`src/rtl/pong_pkg.sv`:
```
// Shared definitions for the pong game logic.
//   - Screen geometry constants
//   - Game FSM state encoding
//   - Ball direction encodings
//   - absDiff helper for the 11-bit signed collision arithmetic
package pong_pkg;

  localparam int VIDEO_WIDTH  = 640;
  localparam int VIDEO_HEIGHT = 480;

  typedef enum logic [2:0] {
    IDLE     = 3'd0,
    SERVE    = 3'd1,
    PLAY     = 3'd2,
    SCORED   = 3'd3,
    GAMEOVER = 3'd4
  } state_t;

  typedef enum logic {
    LEFT  = 1'b0,
    RIGHT = 1'b1
  } xDir_t;

  typedef enum logic {
    UP   = 1'b0,
    DOWN = 1'b1
  } yDir_t;

  typedef logic signed [10:0] coord_t;

  // |a - b| without relying on a signed abs of a possibly wide subtraction.
  function automatic coord_t absDiff(input coord_t a, input coord_t b);
    return (a > b) ? (a - b) : (b - a);
  endfunction

endpackage

```
`src/rtl/pong_game_controller_if.sv`:
```
// Signal bundle between the game controller and its neighbours.
//   screen_end      frame marker from the timing generator (other clock domain)
//   start           level request to begin a game
//   p1_x/p1_y       player 1 paddle centre
//   p2_x/p2_y       player 2 paddle centre
//   ball_x/ball_y   ball centre for the renderer
//   score1/score2   player scores
//   goal            one-clk goal pulse, bit0 = p1 scored, bit1 = p2 scored
//   game_over       high while the game is over
//   state           FSM state for debug
// master: the surrounding system (drives inputs, reads results)
// slave:  the game controller itself
interface pong_game_controller_if;
  logic       screen_end;
  logic       start;
  logic [9:0] p1_x;
  logic [8:0] p1_y;
  logic [9:0] p2_x;
  logic [8:0] p2_y;
  logic [9:0] ball_x;
  logic [8:0] ball_y;
  logic [3:0] score1;
  logic [3:0] score2;
  logic [1:0] goal;
  logic       game_over;
  logic [2:0] state;

  modport master (
    output screen_end, start, p1_x, p1_y, p2_x, p2_y,
    input  ball_x, ball_y, score1, score2, goal, game_over, state
  );

  modport slave (
    input  screen_end, start, p1_x, p1_y, p2_x, p2_y,
    output ball_x, ball_y, score1, score2, goal, game_over, state
  );
endinterface

```
`src/rtl/frame_tick_sync.sv`:
```
// Brings a frame-boundary level from another clock domain into clk and
// turns its rising edge into a single-cycle tick.
//   clk    system clock
//   reset  asynchronous active-high reset
//   level  asynchronous frame level (high between frames)
//   tick   one-clk pulse, high on the cycle after the level is seen twice
module frame_tick_sync (
  input  logic clk,
  input  logic reset,
  input  logic level,
  output logic tick
);

  // [0],[1] form the synchroniser; [2] remembers the previous synced value.
  logic [2:0] syncReg;

  always_ff @(posedge clk or posedge reset) begin
    if (reset) begin
      syncReg <= '0;
    end else begin
      syncReg <= {syncReg[1:0], level};
    end
  end

  assign tick = syncReg[1] & ~syncReg[2];

endmodule

```
`src/rtl/pong_game_controller.sv`:
```
// Per-frame pong sequencer: ball motion, wall/paddle collisions, scoring
// and the serve/play/score state machine. Everything advances on a tick
// derived from screen_end.
//   clk    system clock
//   reset  asynchronous active-high reset
//   bus    pong_game_controller_if.slave (paddles/start in, ball/scores out)
module pong_game_controller
  import pong_pkg::*;
#(
  parameter int BALL_R       = 8,
  parameter int PAD_HW       = 25,
  parameter int PAD_HH       = 33,
  parameter int SPEED        = 2,
  parameter int SERVE_FRAMES = 60,
  parameter int WIN_SCORE    = 5
) (
  input logic             clk,
  input logic             reset,
  pong_game_controller_if.slave bus
);

  localparam int CNT_W = $clog2(SERVE_FRAMES + 1);
  localparam logic [9:0] X_CENTRE = 10'(VIDEO_WIDTH / 2);
  localparam logic [8:0] Y_CENTRE = 9'(VIDEO_HEIGHT / 2);

  logic tick;

  state_t            stateReg, stateNext;
  logic [9:0]        ballXReg, ballXNext;
  logic [8:0]        ballYReg, ballYNext;
  xDir_t             dxReg, dxNext;
  yDir_t             dyReg, dyNext;
  logic [3:0]        score1Reg, score1Next;
  logic [3:0]        score2Reg, score2Next;
  logic [1:0]        goalReg, goalNext;
  logic [CNT_W-1:0]  cntReg, cntNext;

  coord_t curX, curY, nx, ny, padX, padY;
  logic   hit;

  frame_tick_sync tickSync (
    .clk   (clk),
    .reset (reset),
    .level (bus.screen_end),
    .tick  (tick)
  );

  always_ff @(posedge clk or posedge reset) begin
    if (reset) begin
      stateReg  <= IDLE;
      ballXReg  <= X_CENTRE;
      ballYReg  <= Y_CENTRE;
      dxReg     <= RIGHT;
      dyReg     <= DOWN;
      score1Reg <= '0;
      score2Reg <= '0;
      goalReg   <= '0;
      cntReg    <= '0;
    end else begin
      stateReg  <= stateNext;
      ballXReg  <= ballXNext;
      ballYReg  <= ballYNext;
      dxReg     <= dxNext;
      dyReg     <= dyNext;
      score1Reg <= score1Next;
      score2Reg <= score2Next;
      goalReg   <= goalNext;
      cntReg    <= cntNext;
    end
  end

  always_comb begin
    stateNext  = stateReg;
    ballXNext  = ballXReg;
    ballYNext  = ballYReg;
    dxNext     = dxReg;
    dyNext     = dyReg;
    score1Next = score1Reg;
    score2Next = score2Reg;
    goalNext   = '0;          // goal is a pulse: cleared on every non-goal cycle
    cntNext    = cntReg;
    curX       = coord_t'({1'b0, ballXReg});
    curY       = coord_t'({2'b0, ballYReg});
    nx         = '0;
    ny         = '0;
    padX       = '0;
    padY       = '0;
    hit        = 1'b0;

    if (tick) begin
      case (stateReg)
        IDLE: begin
          ballXNext = X_CENTRE;
          ballYNext = Y_CENTRE;
          if (bus.start) begin
            stateNext = SERVE;
            cntNext   = '0;
          end
        end

        SERVE: begin
          ballXNext = X_CENTRE;
          ballYNext = Y_CENTRE;
          cntNext   = cntReg + CNT_W'(1);
          if (cntReg == CNT_W'(SERVE_FRAMES - 1)) begin
            stateNext = PLAY;
          end
        end

        PLAY: begin
          // Vertical move with clamping bounce off top/bottom walls.
          ny = (dyReg == UP) ? (curY - coord_t'(SPEED)) : (curY + coord_t'(SPEED));
          if (ny <= coord_t'(BALL_R)) begin
            ny     = coord_t'(BALL_R);
            dyNext = DOWN;
          end else if (ny >= coord_t'(VIDEO_HEIGHT - 1 - BALL_R)) begin
            ny     = coord_t'(VIDEO_HEIGHT - 1 - BALL_R);
            dyNext = UP;
          end

          // Only the paddle the ball is heading toward can be hit; the test
          // uses the position before this frame's move.
          padX = (dxReg == LEFT) ? coord_t'({1'b0, bus.p1_x}) : coord_t'({1'b0, bus.p2_x});
          padY = (dxReg == LEFT) ? coord_t'({2'b0, bus.p1_y}) : coord_t'({2'b0, bus.p2_y});
          hit  = (absDiff(curX, padX) < coord_t'(PAD_HW + BALL_R)) &&
                 (absDiff(curY, padY) < coord_t'(PAD_HH + BALL_R));
          if (hit) begin
            dxNext = (dxReg == LEFT) ? RIGHT : LEFT;
          end
          nx = (dxNext == LEFT) ? (curX - coord_t'(SPEED)) : (curX + coord_t'(SPEED));

          // A paddle hit in the same frame always wins over a goal.
          if (!hit && dxReg == LEFT && nx <= coord_t'(BALL_R)) begin
            if (score2Reg < 4'(WIN_SCORE)) score2Next = score2Reg + 4'd1;
            goalNext  = 2'b10;
            stateNext = SCORED;
          end else if (!hit && dxReg == RIGHT && nx >= coord_t'(VIDEO_WIDTH - 1 - BALL_R)) begin
            if (score1Reg < 4'(WIN_SCORE)) score1Next = score1Reg + 4'd1;
            goalNext  = 2'b01;
            stateNext = SCORED;
          end

          ballXNext = nx[9:0];
          ballYNext = ny[8:0];
        end

        SCORED: begin
          // dx is left untouched: the ball was travelling toward the player
          // who conceded, which is the serve direction.
          ballXNext = X_CENTRE;
          ballYNext = Y_CENTRE;
          dyNext    = (dyReg == UP) ? DOWN : UP;
          cntNext   = '0;
          if (score1Reg == 4'(WIN_SCORE) || score2Reg == 4'(WIN_SCORE)) begin
            stateNext = GAMEOVER;
          end else begin
            stateNext = SERVE;
          end
        end

        GAMEOVER: begin
          ballXNext = X_CENTRE;
          ballYNext = Y_CENTRE;
          if (bus.start) begin
            score1Next = '0;
            score2Next = '0;
            dxNext     = RIGHT;
            cntNext    = '0;
            stateNext  = SERVE;
          end
        end

        default: stateNext = IDLE;
      endcase
    end
  end

  assign bus.ball_x    = ballXReg;
  assign bus.ball_y    = ballYReg;
  assign bus.score1    = score1Reg;
  assign bus.score2    = score2Reg;
  assign bus.goal      = goalReg;
  assign bus.game_over = (stateReg == GAMEOVER);
  assign bus.state     = stateReg;

endmodule
```
`src/flat_wrapper.sv`:
```
// flat-port wrapper written by rule: the top's interface ports become plain ports
module pong_game_controller_flat import pong_pkg::*;
#(
  parameter int BALL_R       = 8,
  parameter int PAD_HW       = 25,
  parameter int PAD_HH       = 33,
  parameter int SPEED        = 2,
  parameter int SERVE_FRAMES = 60,
  parameter int WIN_SCORE    = 5
)
  (clk, reset, bus_screen_end, bus_start, bus_p1_x, bus_p1_y, bus_p2_x, bus_p2_y, bus_ball_x, bus_ball_y, bus_score1, bus_score2, bus_goal, bus_game_over, bus_state);
  pong_game_controller_if bus_i ();
  input logic clk;
  input logic reset;
  input wire logic [$bits(bus_i.screen_end)-1:0] bus_screen_end;
  input wire logic [$bits(bus_i.start)-1:0] bus_start;
  input wire logic [$bits(bus_i.p1_x)-1:0] bus_p1_x;
  input wire logic [$bits(bus_i.p1_y)-1:0] bus_p1_y;
  input wire logic [$bits(bus_i.p2_x)-1:0] bus_p2_x;
  input wire logic [$bits(bus_i.p2_y)-1:0] bus_p2_y;
  output wire logic [$bits(bus_i.ball_x)-1:0] bus_ball_x;
  output wire logic [$bits(bus_i.ball_y)-1:0] bus_ball_y;
  output wire logic [$bits(bus_i.score1)-1:0] bus_score1;
  output wire logic [$bits(bus_i.score2)-1:0] bus_score2;
  output wire logic [$bits(bus_i.goal)-1:0] bus_goal;
  output wire logic [$bits(bus_i.game_over)-1:0] bus_game_over;
  output wire logic [$bits(bus_i.state)-1:0] bus_state;
  assign bus_i.screen_end = bus_screen_end;
  assign bus_i.start = bus_start;
  assign bus_i.p1_x = bus_p1_x;
  assign bus_i.p1_y = bus_p1_y;
  assign bus_i.p2_x = bus_p2_x;
  assign bus_i.p2_y = bus_p2_y;
  assign bus_ball_x = bus_i.ball_x;
  assign bus_ball_y = bus_i.ball_y;
  assign bus_score1 = bus_i.score1;
  assign bus_score2 = bus_i.score2;
  assign bus_goal = bus_i.goal;
  assign bus_game_over = bus_i.game_over;
  assign bus_state = bus_i.state;
  pong_game_controller #(.BALL_R(BALL_R), .PAD_HW(PAD_HW), .PAD_HH(PAD_HH), .SPEED(SPEED), .SERVE_FRAMES(SERVE_FRAMES), .WIN_SCORE(WIN_SCORE)) u_core (.clk(clk), .reset(reset), .bus(bus_i));
endmodule
```
`config.mk`:
```
export PLATFORM = ihp-sg13g2
export DESIGN_NAME = pong_game_controller_flat
export DESIGN_NICKNAME = d
export VERILOG_FILES = /design/src/rtl/pong_pkg.sv /design/src/rtl/pong_game_controller_if.sv /design/src/rtl/frame_tick_sync.sv /design/src/rtl/pong_game_controller.sv /design/src/flat_wrapper.sv
export SDC_FILE = /design/constraint.sdc
export NUM_CORES = 1
export LEC_CHECK = 0
export BUFFER_PORTS_ARGS = -buffer_cell sg13g2_buf_4
export CAP_MARGIN = 25
export CORE_ASPECT_RATIO = 0.5
export CORE_MARGIN = 24
export CORE_UTILIZATION = 55
export CTS_CLUSTER_SIZE = 7
export DETAILED_ROUTE_END_ITERATION = 16
export PLACE_DENSITY = 0.77
export SETUP_SLACK_MARGIN = 0.4
export SKIP_LAST_GASP = 1
export SLEW_MARGIN = 20
export SYNTH_ARGS = -nofsm -noshare
export SYNTH_HDL_FRONTEND = slang
export SYNTH_SLANG_ARGS = --single-unit
```
`constraint.sdc`:
```
create_clock -name clk -period 3.8 [get_ports clk]
set_input_delay 0.57 -clock clk [delete_from_list [all_inputs] [get_ports clk]]
set_output_delay 0.57 -clock clk [all_outputs]
set_load 0.1 [all_outputs]
```
==> results of run 1 <==
[final timing paths]
path,from,to,slack [ps],cells after the start
max in group asynchronous,reset,u_core.bus.ball_y[6]$_DFFE_PP1P_,2370,5
min in group asynchronous,reset,u_core.bus.score1[0]$_DFFE_PP0P_,640,2
hold / removal,u_core.tickSync.syncReg[0]$_DFF_PP0_,u_core.tickSync.syncReg[1]$_DFF_PP0_,190,0
setup / recovery,u_core.dxReg$_DFFE_PP1P_,u_core.bus.ball_x[8]$_DFFE_PP1P_,720,17
setup reg to reg,u_core.dxReg$_DFFE_PP1P_,u_core.bus.ball_x[8]$_DFFE_PP1P_,720,17
hold reg to reg,u_core.tickSync.syncReg[0]$_DFF_PP0_,u_core.tickSync.syncReg[1]$_DFF_PP0_,190,0
[stage by stage]
step	std cells	util, %	setup slack (ps)
6_report	726	67.3	725
4_1_cts	726	67.3	613
3_3_place_gp	708	65.3	478
3_5_place_dp	708	65.3	383
5_1_grt	726	67.3	489
2_1_floorplan	649	-	934
[final cells by class]
type                       count  area (sq um)  area share, %
tie                            1          7.26         0.0800
sequential                    42          2060           22.7
timing repair buffer         112          1360           15.0
multi-input combinational    521          5210           57.4
inverter                      35           191           2.10
clock inverter                 6          32.7          0.360
clock buffer                   9           212           2.34
[state kept, by name (all words and copies together) (netlist names)]
register / flops
u_core.bus.ball_x: 9
u_core.bus.ball_y: 9
u_core.bus.goal: 2
u_core.bus.score1: 4
u_core.bus.score2: 4
u_core.bus.state: 3
u_core.cntReg: 6
u_core.dxReg: 1
u_core.dyReg: 1
u_core.tickSync.syncReg: 3
[worst max-delay path, cell delays in order, from the launching register on]
cell and delay, ps:
dfrbpq_2 270, buf_8 130, buf_1 170, and2_1 140, a221oi_1 110, nand3b_1 200, a221oi_1 230, o21ai_1 120
and2_1 180, mux2_1 170, mux2_1 160, o21ai_1 110, and4_1 290, xnor2_1 150, buf_1 150, mux2_1 190
o21ai_1 90, nor2b_1 100
[repair_timing]
item / in CTS / in global routing
pin swaps: 1 / 0
endpoints found under the setup margin: 1 / 5
setup buffers: 3 / 0
resized for setup: 0 / 1
gates cloned: 0 / 0
[cell families after synthesis]
group	Yosys count	share of synthesized area [%]
other cells	1	0.0914
xor+xnor	30	5.48
compound gates	162	20.2
mux	32	7.58
simple gates	297	32.4
flops	42	25.9
buf+inv	85	8.36
[power groups by stage]
| stage | Clock, mW | Sequential [mW] | Combinational (mW) |
|---|---|---|---|
| CTS | 0.299 | 0.635 | 0.229 |
| global placement | 0 | 0.640 | 0.222 |
| global route | 0.317 | 0.638 | 0.253 |
| floorplan | 0 | 0.655 | 0.153 |
| finish | 0.297 | 0.635 | 0.231 |
| detailed placement | 0 | 0.640 | 0.228 |
[per-layer routing]
layer	vias to the layer above	routed length [um]	global-route usage, %
Metal5	-	0	0
Metal4	0	359	0.0154
Metal3	84	8260	13.6
Metal2	2079	9130	20.0
Metal1	2398	-	-
[placed cells by master (no fill, tap or decap), types with 9 or more instances in the layout]
cell / n
a21o_1: 12
a21oi_1: 50
a221oi_1: 12
a22oi_1: 9
and2_1: 30
buf_1: 37
buf_4: 73
buf_8: 10
dfrbpq_1: 41
inv_1: 41
mux2_1: 30
nand2_1: 70
nand2b_1: 17
nand3_1: 22
nand4_1: 17
nor2_1: 68
nor2b_1: 15
nor3_1: 23
o21ai_1: 77
or2_1: 13
xnor2_1: 23
==> summary.md, run 1 <==
| Metric | Value |
|---|---|
| Post-Syn Area | 7940 sq um |
| CTS tree | done |
| Worst-Skew Late Latency | about 170 ps |
| Layout cell share with drive strength beyond 1 | between 10% and 20% |
| RSZ-0062 raised after global routing | no |
| Tap Count | 0 |
| Count leader, synth | o21ai_1 |
| GR Overflow Total | 0 |
| Synthesis-stage register bit count | 42 |
| Wire length per cell | around 24 um |
| Final hold vios | 0 |
| Syn. warnings | 1 |
| Max-cap violation count | 0 |
| Setup violations, final | 0 |
| Leak | ~320 nW |
| Top Ports | 75 |
| Clock network fraction of design power | between 20% and 30% |
| Status | complete, no violations |
| Combinational power share | 19.9% |
| Psw | around 0.26 mW |
| Filler cells | between 700 and 800 |
| Synth cell count leaders | 77 x o21ai_1, 70 x nand2_1, 68 x nor2_1 |
| Tot Pwr | 1.16 mW |
| Vias | 4561 |
| DRT Wirelength | between 15 and 20 mm |
| Switch share | 22.5% |
| Root Driver | buf_8 |
| Vias per cell | 6.28 |
| Synthesized instance count | approximately 650 |
| Initial antenna violation count | 0 |
| Die Area | 29000 sq um |
| CTS buffer count | 9 |
| Critical Path RT | 3850 ps |
| Ranking of synthesized cells by area | dfrbpq_1 26%, o21ai_1 8.8%, mux2_1 6.9% |
| First-pass GRT wire length | between 20 and 30 mm |
| Total track usage | 8.22% |
| Max frequency | between 300 and 400 MHz |
| Maximum vdd drop | 1.96 mV |
| Area Overhead vs Synth | 14.3% |
| Max-fanout violation count | 0 |
| ANT nets after route | 0 |
| Synth top area share | between 20% and 30% |
| Startpoint types | flop |
| Clk_skew | about 3.5 ps |
| Starting Density | roughly 59% |
| Syn Area/Cell | around 12 sq um |
| Die width | ~220 um |
| Min Tclk post-route | ~3000 ps |
| Synth unique cells | 34 |
| Initial DRC Count | about 300 |
| Hold WS | between 150 and 200 ps |
| Detailed Routing Iterations Pass 1 | 4 |
| Core area | between 10000 and 15000 sq um |
| Ys flop type | dfrbpq_1 |
| PwrDens | roughly 130 nW/um^2 |
| Final nets | about 760 |
| Vias in the first global route | 4599 |
| Max-slew violations | 0 |
| Htree depth | 3 |
| CTS max path bufs | 2 |
| Placed cell area | slightly below 9000 sq um |
| Antenna Cells | 0 |
| Rel. slew slack | between 80% and 90% |
| Tcrit/Tclk final | about four fifths |
| Largest net degree at the start of global routing | 9 |
| Hold WC Path Type | reg2reg |
| Seq/Total Area, Yosys | 25.9% |
| Setup Crit Path Kind | reg2reg |
| Post-synth net total | 691 |
| Setup TNS Final | 0 ps |
| Area leader, netlist | dfrbpq_1 |
| Crit end category | flop |
| Row count | 21 |
| Routability cong. | just under 0.5 |
| Fin area | approximately 9100 sq um |
| Critical path data arrival time | between 3000 and 4000 ps |
| Reg power frac | roughly 55% |
| Worst-path maximum fanout | 8 |
| # hold bufs at CTS | 0 |
| Drt drc | 0 |
| Clock sink count | 42 |
| HPWL after DPL | 14.7 mm |
| Pint | about 0.9 mW |
| IO Port Bufs | 73 |
| CTS clk-pin slew, worst paths | 30 ps |
| Die height | 133 um |
| Slew @ Worst Pin | roughly 430 ps |
(Power assumes the default switching activity.)
==> inputs of run 2 (changes only) <==
Settings changed: CORE_UTILIZATION 55 to 54, PLACE_DENSITY 0.77 to 0.79.
Clock period 3.8 ns to 2.8 ns, I/O delays scaled along.
==> run 2 against run 1 <==
Against the previous run:
- global-route usage grew 0.32 points
- cell area increased by 7.0%
- critical path type unchanged
- sequential power up 36%
- wire length rose by 5.6%
- sequential share of layout area is 1.4 points lower
- worst setup slack worse by 550 ps
- via count up 7.6%
- register-to-register slack worse by 550 ps
- total power increased by 38%
- worst hold slack better by 0.96 ps
==> summary.md, run 2 (same netlist as run 1, synthesis figures left out) <==
| Metric | Value |
|---|---|
| Routability cong. | 0.496 |
| Switch share | 22.4% |
| Reg power frac | between 50% and 60% |
| PwrDens | between 150 and 200 nW/um^2 |
| First-pass GRT wire length | approximately 30 mm |
| GRT busiest layer | Metal2 |
| Antenna Cells | 0 |
| Max-fanout violation count | 0 |
| Layout cell share with drive strength beyond 1 | between 10% and 20% |
| GR Util Metal4 | 0.184% |
| Detailed Routing Iterations Pass 1 | 5 |
| HPWL after DPL | 15.3 mm |
| Final nets | ~830 |
| Most frequent cells in the layout | 96 x buf_1, 77 x o21ai_1, 74 x buf_4 |
| Clock sink count | between 40 and 50 |
| CTS clk-pin slew, worst paths | approximately 30 ps |
| Tap Count | 0 |
| ANT nets after route | 0 |
| Most used cell, CP | mux2_1 |
| Total track usage | around 8.5% |
| Initial antenna violation count | 0 |
| Max-slew violations | 0 |
| Vias in the first global route | 4944 |
| GR Overflow Total | 0 |
| Starting Density | roughly 56% |
| Vias | slightly below 5k |
| Wire length per cell | 23.6 um |
| CTS tree | done |
| Critical Path RT | roughly 2900 ps |
| Worst-path maximum fanout | 8 |
| Die Area | about 29000 sq um |
| Combinational power share | around a fifth |
| Metal3 Track Usage GR | 14.2% |
| Max frequency | approximately 380 MHz |
| Metal2 Resource Use GR | between 20 and 25% |
| CTS buffer count | 9 |
| Critical path data arrival time | between 2000 and 3000 ps |
| Top Ports | 75 |
| Worst-Skew Late Latency | between 150 and 200 ps |
| IO Port Bufs | 73 |
| Status | complete, no violations |
| Vias per cell | a little over 6 |
| Largest net degree at the start of global routing | 9 |
| CP cell instances | buf_8 -> mux2_1 -> xnor2_1 -> nand4_1 -> o21ai_1 -> a21oi_1 -> and2_2 -> mux2_1 -> mux2_1 -> o21ai_1 -> and4_2 -> xnor2_1 -> buf_8 -> mux2_1 -> mux2_1 -> a21o_1 |
| Placed cell area | between 9000 and 10000 sq um |
| Htree depth | 3 |
| Clk_skew | about 2.8 ps |
| Leak | approximately 340 nW |
| Slew @ Worst Pin | 421 ps |
| Maximum vdd drop | around 2.7 mV |
| Hold WC Path Type | reg2reg |
| Drt drc | 0 |
| Psw | 0.360 mW |
| Core area | about 14000 sq um |
| Root Driver | buf_8 |
| Initial DRC Count | between 300 and 400 |
| Tcrit/Tclk final | a little over nine tenths |
| Startpoint types | flop |
| Fin area | about 9700 sq um |
| Max-cap violation count | 0 |
| Worst path max stage delay | roughly 220 ps |
| Setup violations, final | 0 |
| Crit end category | flop |
| RSZ-0062 raised after global routing | yes |
| Die width | about 220 um |
| Min Tclk post-route | between 2000 and 3000 ps |
| DRT Wirelength | between 15 and 20 mm |
| Area Overhead vs Synth | 22.3% |
| Most common cell after layout, fill and taps aside | buf_1 |
| Rel. slew slack | between 80% and 90% |
| Hold WS | 195 ps |
| CP max-delay cell | dfrbpq_2 |
| Setup Crit Path Kind | reg2reg |
| Pint | between 1 and 1.5 mW |
| CTS max path bufs | 2 |
| Row count | 22 |
| Die height | 134 um |
| Clock network fraction of design power | 25.2% |
| Final hold vios | 0 |
run 2: changes by cell type in the layout (fill, tap and decap cells not counted), sizes merged:
cell / change
buf: +69
run 2: layout make-up:
| type | instances | area [sq um] |
|---|---|---|
| Timing Repair Buffer | 180 | 1940 |
| Inverter | 35 | 198 |
| Clock buffer | 10 | 220 |
| Multi-Input combinational cell | 521 | 5250 |
| Tie cell | 1 | 7.26 |
| Sequential cell | 42 | 2070 |
| Clock inverter | 6 | 32.7 |
| Fill cell | 748 | 4540 |
run 2: metrics by stage:
stage	setup slack, ps	cells	util (%)	power (mW)	TNS [ps]
detailed placement	-204	762	64.8	1.19	-1400
finish	173	795	68.2	1.61	0
global placement	-134	762	64.8	1.19	-810
global route	-41.9	795	68.2	1.67	-145
floorplan	182	649	-	1.10	0
CTS	230	790	67.6	1.60	0
run 2: critical path: cells and delay by family, from the launching register on:
kind | cells | cell delay [ps]
AND/OR/NAND/NOR | 3 | 530
XOR/XNOR | 2 | 310
flip-flops | 1 | 220
buffers and inverters | 2 | 240
multiplexers | 5 | 780
AO/OA/AOI/OAI | 4 | 440
run 2: worst paths after layout:
path / to / startpoint / slack [ps] / cells past startpoint
worst max-delay path: u_core.bus.ball_x[6]$_DFFE_PP1P_ / u_core.dxReg$_DFFE_PP1P_ / 170 / 16
worst min-delay path: u_core.tickSync.syncReg[1]$_DFF_PP0_ / u_core.tickSync.syncReg[0]$_DFF_PP0_ / 190 / 0
worst max register to register: u_core.bus.ball_x[6]$_DFFE_PP1P_ / u_core.dxReg$_DFFE_PP1P_ / 170 / 16
worst min register to register: u_core.tickSync.syncReg[1]$_DFF_PP0_ / u_core.tickSync.syncReg[0]$_DFF_PP0_ / 190 / 0
max in group asynchronous: u_core.bus.ball_y[1]$_DFFE_PP0P_ / reset / 1660 / 4
min in group asynchronous: u_core.bus.ball_x[5]$_DFFE_PP0P_ / reset / 610 / 2
run 2: metal layers:
| metal | part of all wire (%) | wire length (um) | vias up |
|---|---|---|---|
| Metal5 | 0.016 | 3 | - |
| Metal4 | 3.7 | 703 | 2 |
| Metal3 | 46 | 8540 | 128 |
| Metal2 | 51 | 9500 | 2243 |
| Metal1 | - | - | 2535 |
run 2: power by group through the flow:
stage | clock [mW] | sequential [mW] | combinational, mW
6_report | 0.404 | 0.861 | 0.340
5_1_grt | 0.432 | 0.865 | 0.375
4_1_cts | 0.410 | 0.862 | 0.332
3_5_place_dp | 0 | 0.867 | 0.327
3_3_place_gp | 0 | 0.868 | 0.320
2_1_floorplan | 0 | 0.890 | 0.211
run 2: timing repair:
action,in CTS,in global routing
hold buffers,0,0
pin swaps,13,13
gates resized for setup,10,8
setup buffers,12,5
setup endpoints to repair,17,17
==> inputs of run 3 (changes only) <==
Settings changed: ABC_AREA from default to 1, CORE_UTILIZATION 54 to 45, PLACE_DENSITY 0.79 to 0.68.
==> run 3 against run 2 <==
Against the previous run:
- the run now ends with setup timing unresolved
- sequential share of layout area decreased by 1.9 points
- count of clock-buffer cells in the layout decreased by 1
- total power grew to 3.5 times the previous value
- non-clock buffer count rose by 139
- area after synthesis shrank 5.6%
- worst hold slack hardly changed
- combinational power grew to 12 times the previous value
- sequential power grew 37%
- global-route usage is 0.93 points lower
- critical path depth increased by 29
==> summary.md, run 3 <==
| Metric | Value |
|---|---|
| Status | finished with violations |
| Failing checks | setup timing |
| Post-Syn Area | between 7000 and 8000 sq um |
| Most used cell, CP | buf_1 |
| Core area | roughly 16000 sq um |
| CP max-delay cell | dfrbpq_1 |
| RSZ-0062 raised after global routing | yes |
| Psw | between 2 and 3 mW |
| Wire length per cell | about 19 um |
| Starting Density | a little under half |
| Area leader, netlist | dfrbpq_1 |
| Tap Count | 0 |
| Routability cong. | 0.458 |
| Ranking of synthesized cells by area | dfrbpq_1 27%, nand2_1 15%, inv_1 7.8% |
| Min Tclk post-route | roughly 3600 ps |
| Vias | a little over 5k |
| Max frequency | between 200 and 300 MHz |
| CTS clk-pin slew, worst paths | ~30 ps |
| Switch share | between 40 and 50% |
| Critical Path RT | ~2800 ps |
| Combinational power share | a little under three quarters |
| IO Port Bufs | between 70 and 80 |
| Max-cap violation count | 0 |
| Layout cell share with drive strength beyond 1 | roughly a fifth |
| Initial antenna violation count | 0 |
| Hold WC Path Type | reg2reg |
| Max-fanout violation count | 0 |
| Rel. slew slack | between 80% and 90% |
| CTS buffer count | 9 |
| Final hold vios | 0 |
| Reg power frac | about a fifth |
| Total track usage | 7.60% |
| Worst-path maximum fanout | 8 |
| Synth unique cells | 33 |
| Routed length on Metal3 | about 8.0 mm |
| Most frequent cells in the layout | 232 x buf_1, 134 x nand2_1, 111 x inv_1 |
| Syn. warnings | 1 |
| Area Overhead vs Synth | 42.6% |
| Final WS setup | -812 ps |
| Synth cell count leaders | 156 x nand2_1, 107 x inv_1, 73 x nor2_1 |
| Htree depth | 3 |
| Clock network fraction of design power | between 7 and 8% |
| Detailed Routing Iterations Pass 1 | 4 |
| # hold bufs at CTS | 0 |
| Synthesis-stage register bit count | 42 |
| Top Ports | between 70 and 80 |
| WL Metal4 | about 490 um |
| Final nets | 1038 |
| Die width | approximately 230 um |
| Syn Area/Cell | around 11 sq um |
| CTS max path bufs | 2 |
| Count leader, synth | nand2_1 |
| Buf/Inv on CP | 25 |
| CTS tree | done |
| Antenna Cells | 0 |
| HPWL after DPL | 15.1 mm |
| Cell family with most CP delay | buffers and inverters |
| Filler cells | roughly 880 |
| Drt drc | 0 |
| Synthesized instance count | between 600 and 700 |
| Ys flop type | dfrbpq_1 |
| Die height | 139 um |
| Crit end category | flop |
| First-pass GRT wire length | between 20 and 30 mm |
| Clock sink count | 42 |
| Slew @ Worst Pin | just under 300 ps |
| Root Driver | buf_8 |
| Worst-Skew Late Latency | ~170 ps |
| Pint | between 3 and 4 mW |
| Row count | 23 |
| Die Area | ~32000 sq um |
| ANT nets after route | 0 |
| PwrDens | between 500 and 600 nW/um^2 |
| Clk_skew | around 2.7 ps |
| Seq/Total Area, Yosys | around 27% |
| Vias per cell | roughly 5.1 |
| Initial DRC Count | 251 |
| Startpoint types | flop |
| Metal2 Wirelength | approximately 10 mm |
| Tot Pwr | around 5.7 mW |
| Most common cell after layout, fill and taps aside | buf_1 |
| Synth top area share | a little over a quarter |
| DRT Wirelength | around 19 mm |
| Vias in the first global route | around 5.2k |
| Largest net degree at the start of global routing | 9 |
| Setup Crit Path Kind | reg2reg |
| Post-synth net total | just over 700 |
| Max-slew violations | 0 |
| Setup violations, final | 19 |
| Tcrit/Tclk final | 129% |
| Pre-CTS WS | -748 ps |
| Worst path max stage delay | 190 ps |
| Maximum vdd drop | between 15 and 20 mV |
| Leak | ~390 nW |
| GR Overflow Total | 0 |
| Critical path data arrival time | between 3000 and 4000 ps |
## run 3: area by class of cell
class                      instances  area [sq um]  share of cell area [%]
multi-input combinational        513          4690                    43.9
timing repair buffer             319          3040                    28.4
sequential                        42          2080                    19.4
inverter                         110           635                    5.94
clock buffer                       9           212                    1.99
clock inverter                     6          32.7                   0.306
tie                                1          7.26                  0.0679
## run 3: cell families (layout without fill, tap and decap cells)
family	Yosys count	in the layout	share of synthesized area, %
buf+inv	122	444	11.4
compound gates	104	104	13.1
xor+xnor	21	21	4.07
flops	42	42	27.4
simple gates	386	386	43.4
mux	2	2	0.484
other cells	1	1	0.0968
## run 3: worst reg2reg max path, delay by kind of cell, from the launching register on
kind / cells / stage delay [ps]
AOI/OAI and AO/OA: 4 / 360
xor gates and xnor gates: 1 / 100
buffers and inverters: 25 / 1800
DFF: 1 / 190
and+or+nand+nor: 15 / 1020
## run 3: final timing paths
| path | from | to | slack [ps] | cells past startpoint |
|---|---|---|---|---|
| setup / recovery | u_core.dxReg$_DFFE_PP1P_ | u_core.bus.state[1]$_DFFE_PP0P_ | -810 | 45 |
| hold / removal | u_core.tickSync.syncReg[0]$_DFF_PP0_ | u_core.tickSync.syncReg[1]$_DFF_PP0_ | 190 | 0 |
| setup reg to reg | u_core.dxReg$_DFFE_PP1P_ | u_core.bus.state[1]$_DFFE_PP0P_ | -810 | 45 |
| hold reg to reg | u_core.tickSync.syncReg[0]$_DFF_PP0_ | u_core.tickSync.syncReg[1]$_DFF_PP0_ | 190 | 0 |
| max in group asynchronous | reset | u_core.bus.ball_y[1]$_DFFE_PP0P_ | 1670 | 4 |
| min in group asynchronous | reset | u_core.bus.score1[3]$_DFFE_PP0P_ | 610 | 2 |
## run 3: power groups by stage
stage / Combinational [mW] / Sequential (mW) / Clock (mW)
floorplan: 2.08 / 1.59 / 0
global placement: 3.66 / 1.18 / 0
detailed placement: 3.71 / 1.18 / 0
CTS: 3.93 / 1.18 / 0.417
global route: 4.50 / 1.20 / 0.445
finish: 4.08 / 1.18 / 0.406
## run 3: metal layers
metal | vias up | share of wire [%] | track usage, %
Metal1 | 2792 | - | -
Metal2 | 2175 | 54 | 18.9
Metal3 | 89 | 43 | 12.3
Metal4 | 0 | 2.7 | 0
Metal5 | - | 0 | 0
## run 3: timing repair
action / in CTS / in global routing
pin swaps: 23 / 15
resized for setup: 12 / 20
setup endpoints to repair: 21 / 22
setup buffers: 37 / 11
## run 3: through the flow
stage	utilization [%]	TNS (ps)	instance area, sq um	hold WS, ps	cells
floorplan	-	-4940	7550	184	678
global placement	62.7	-8560	9950	186	937
detailed placement	62.7	-10620	9950	187	937
CTS	66.4	-8410	10500	195	989
global route	67.4	-17720	10700	201	1000
finish	67.4	-11900	10700	195	1000
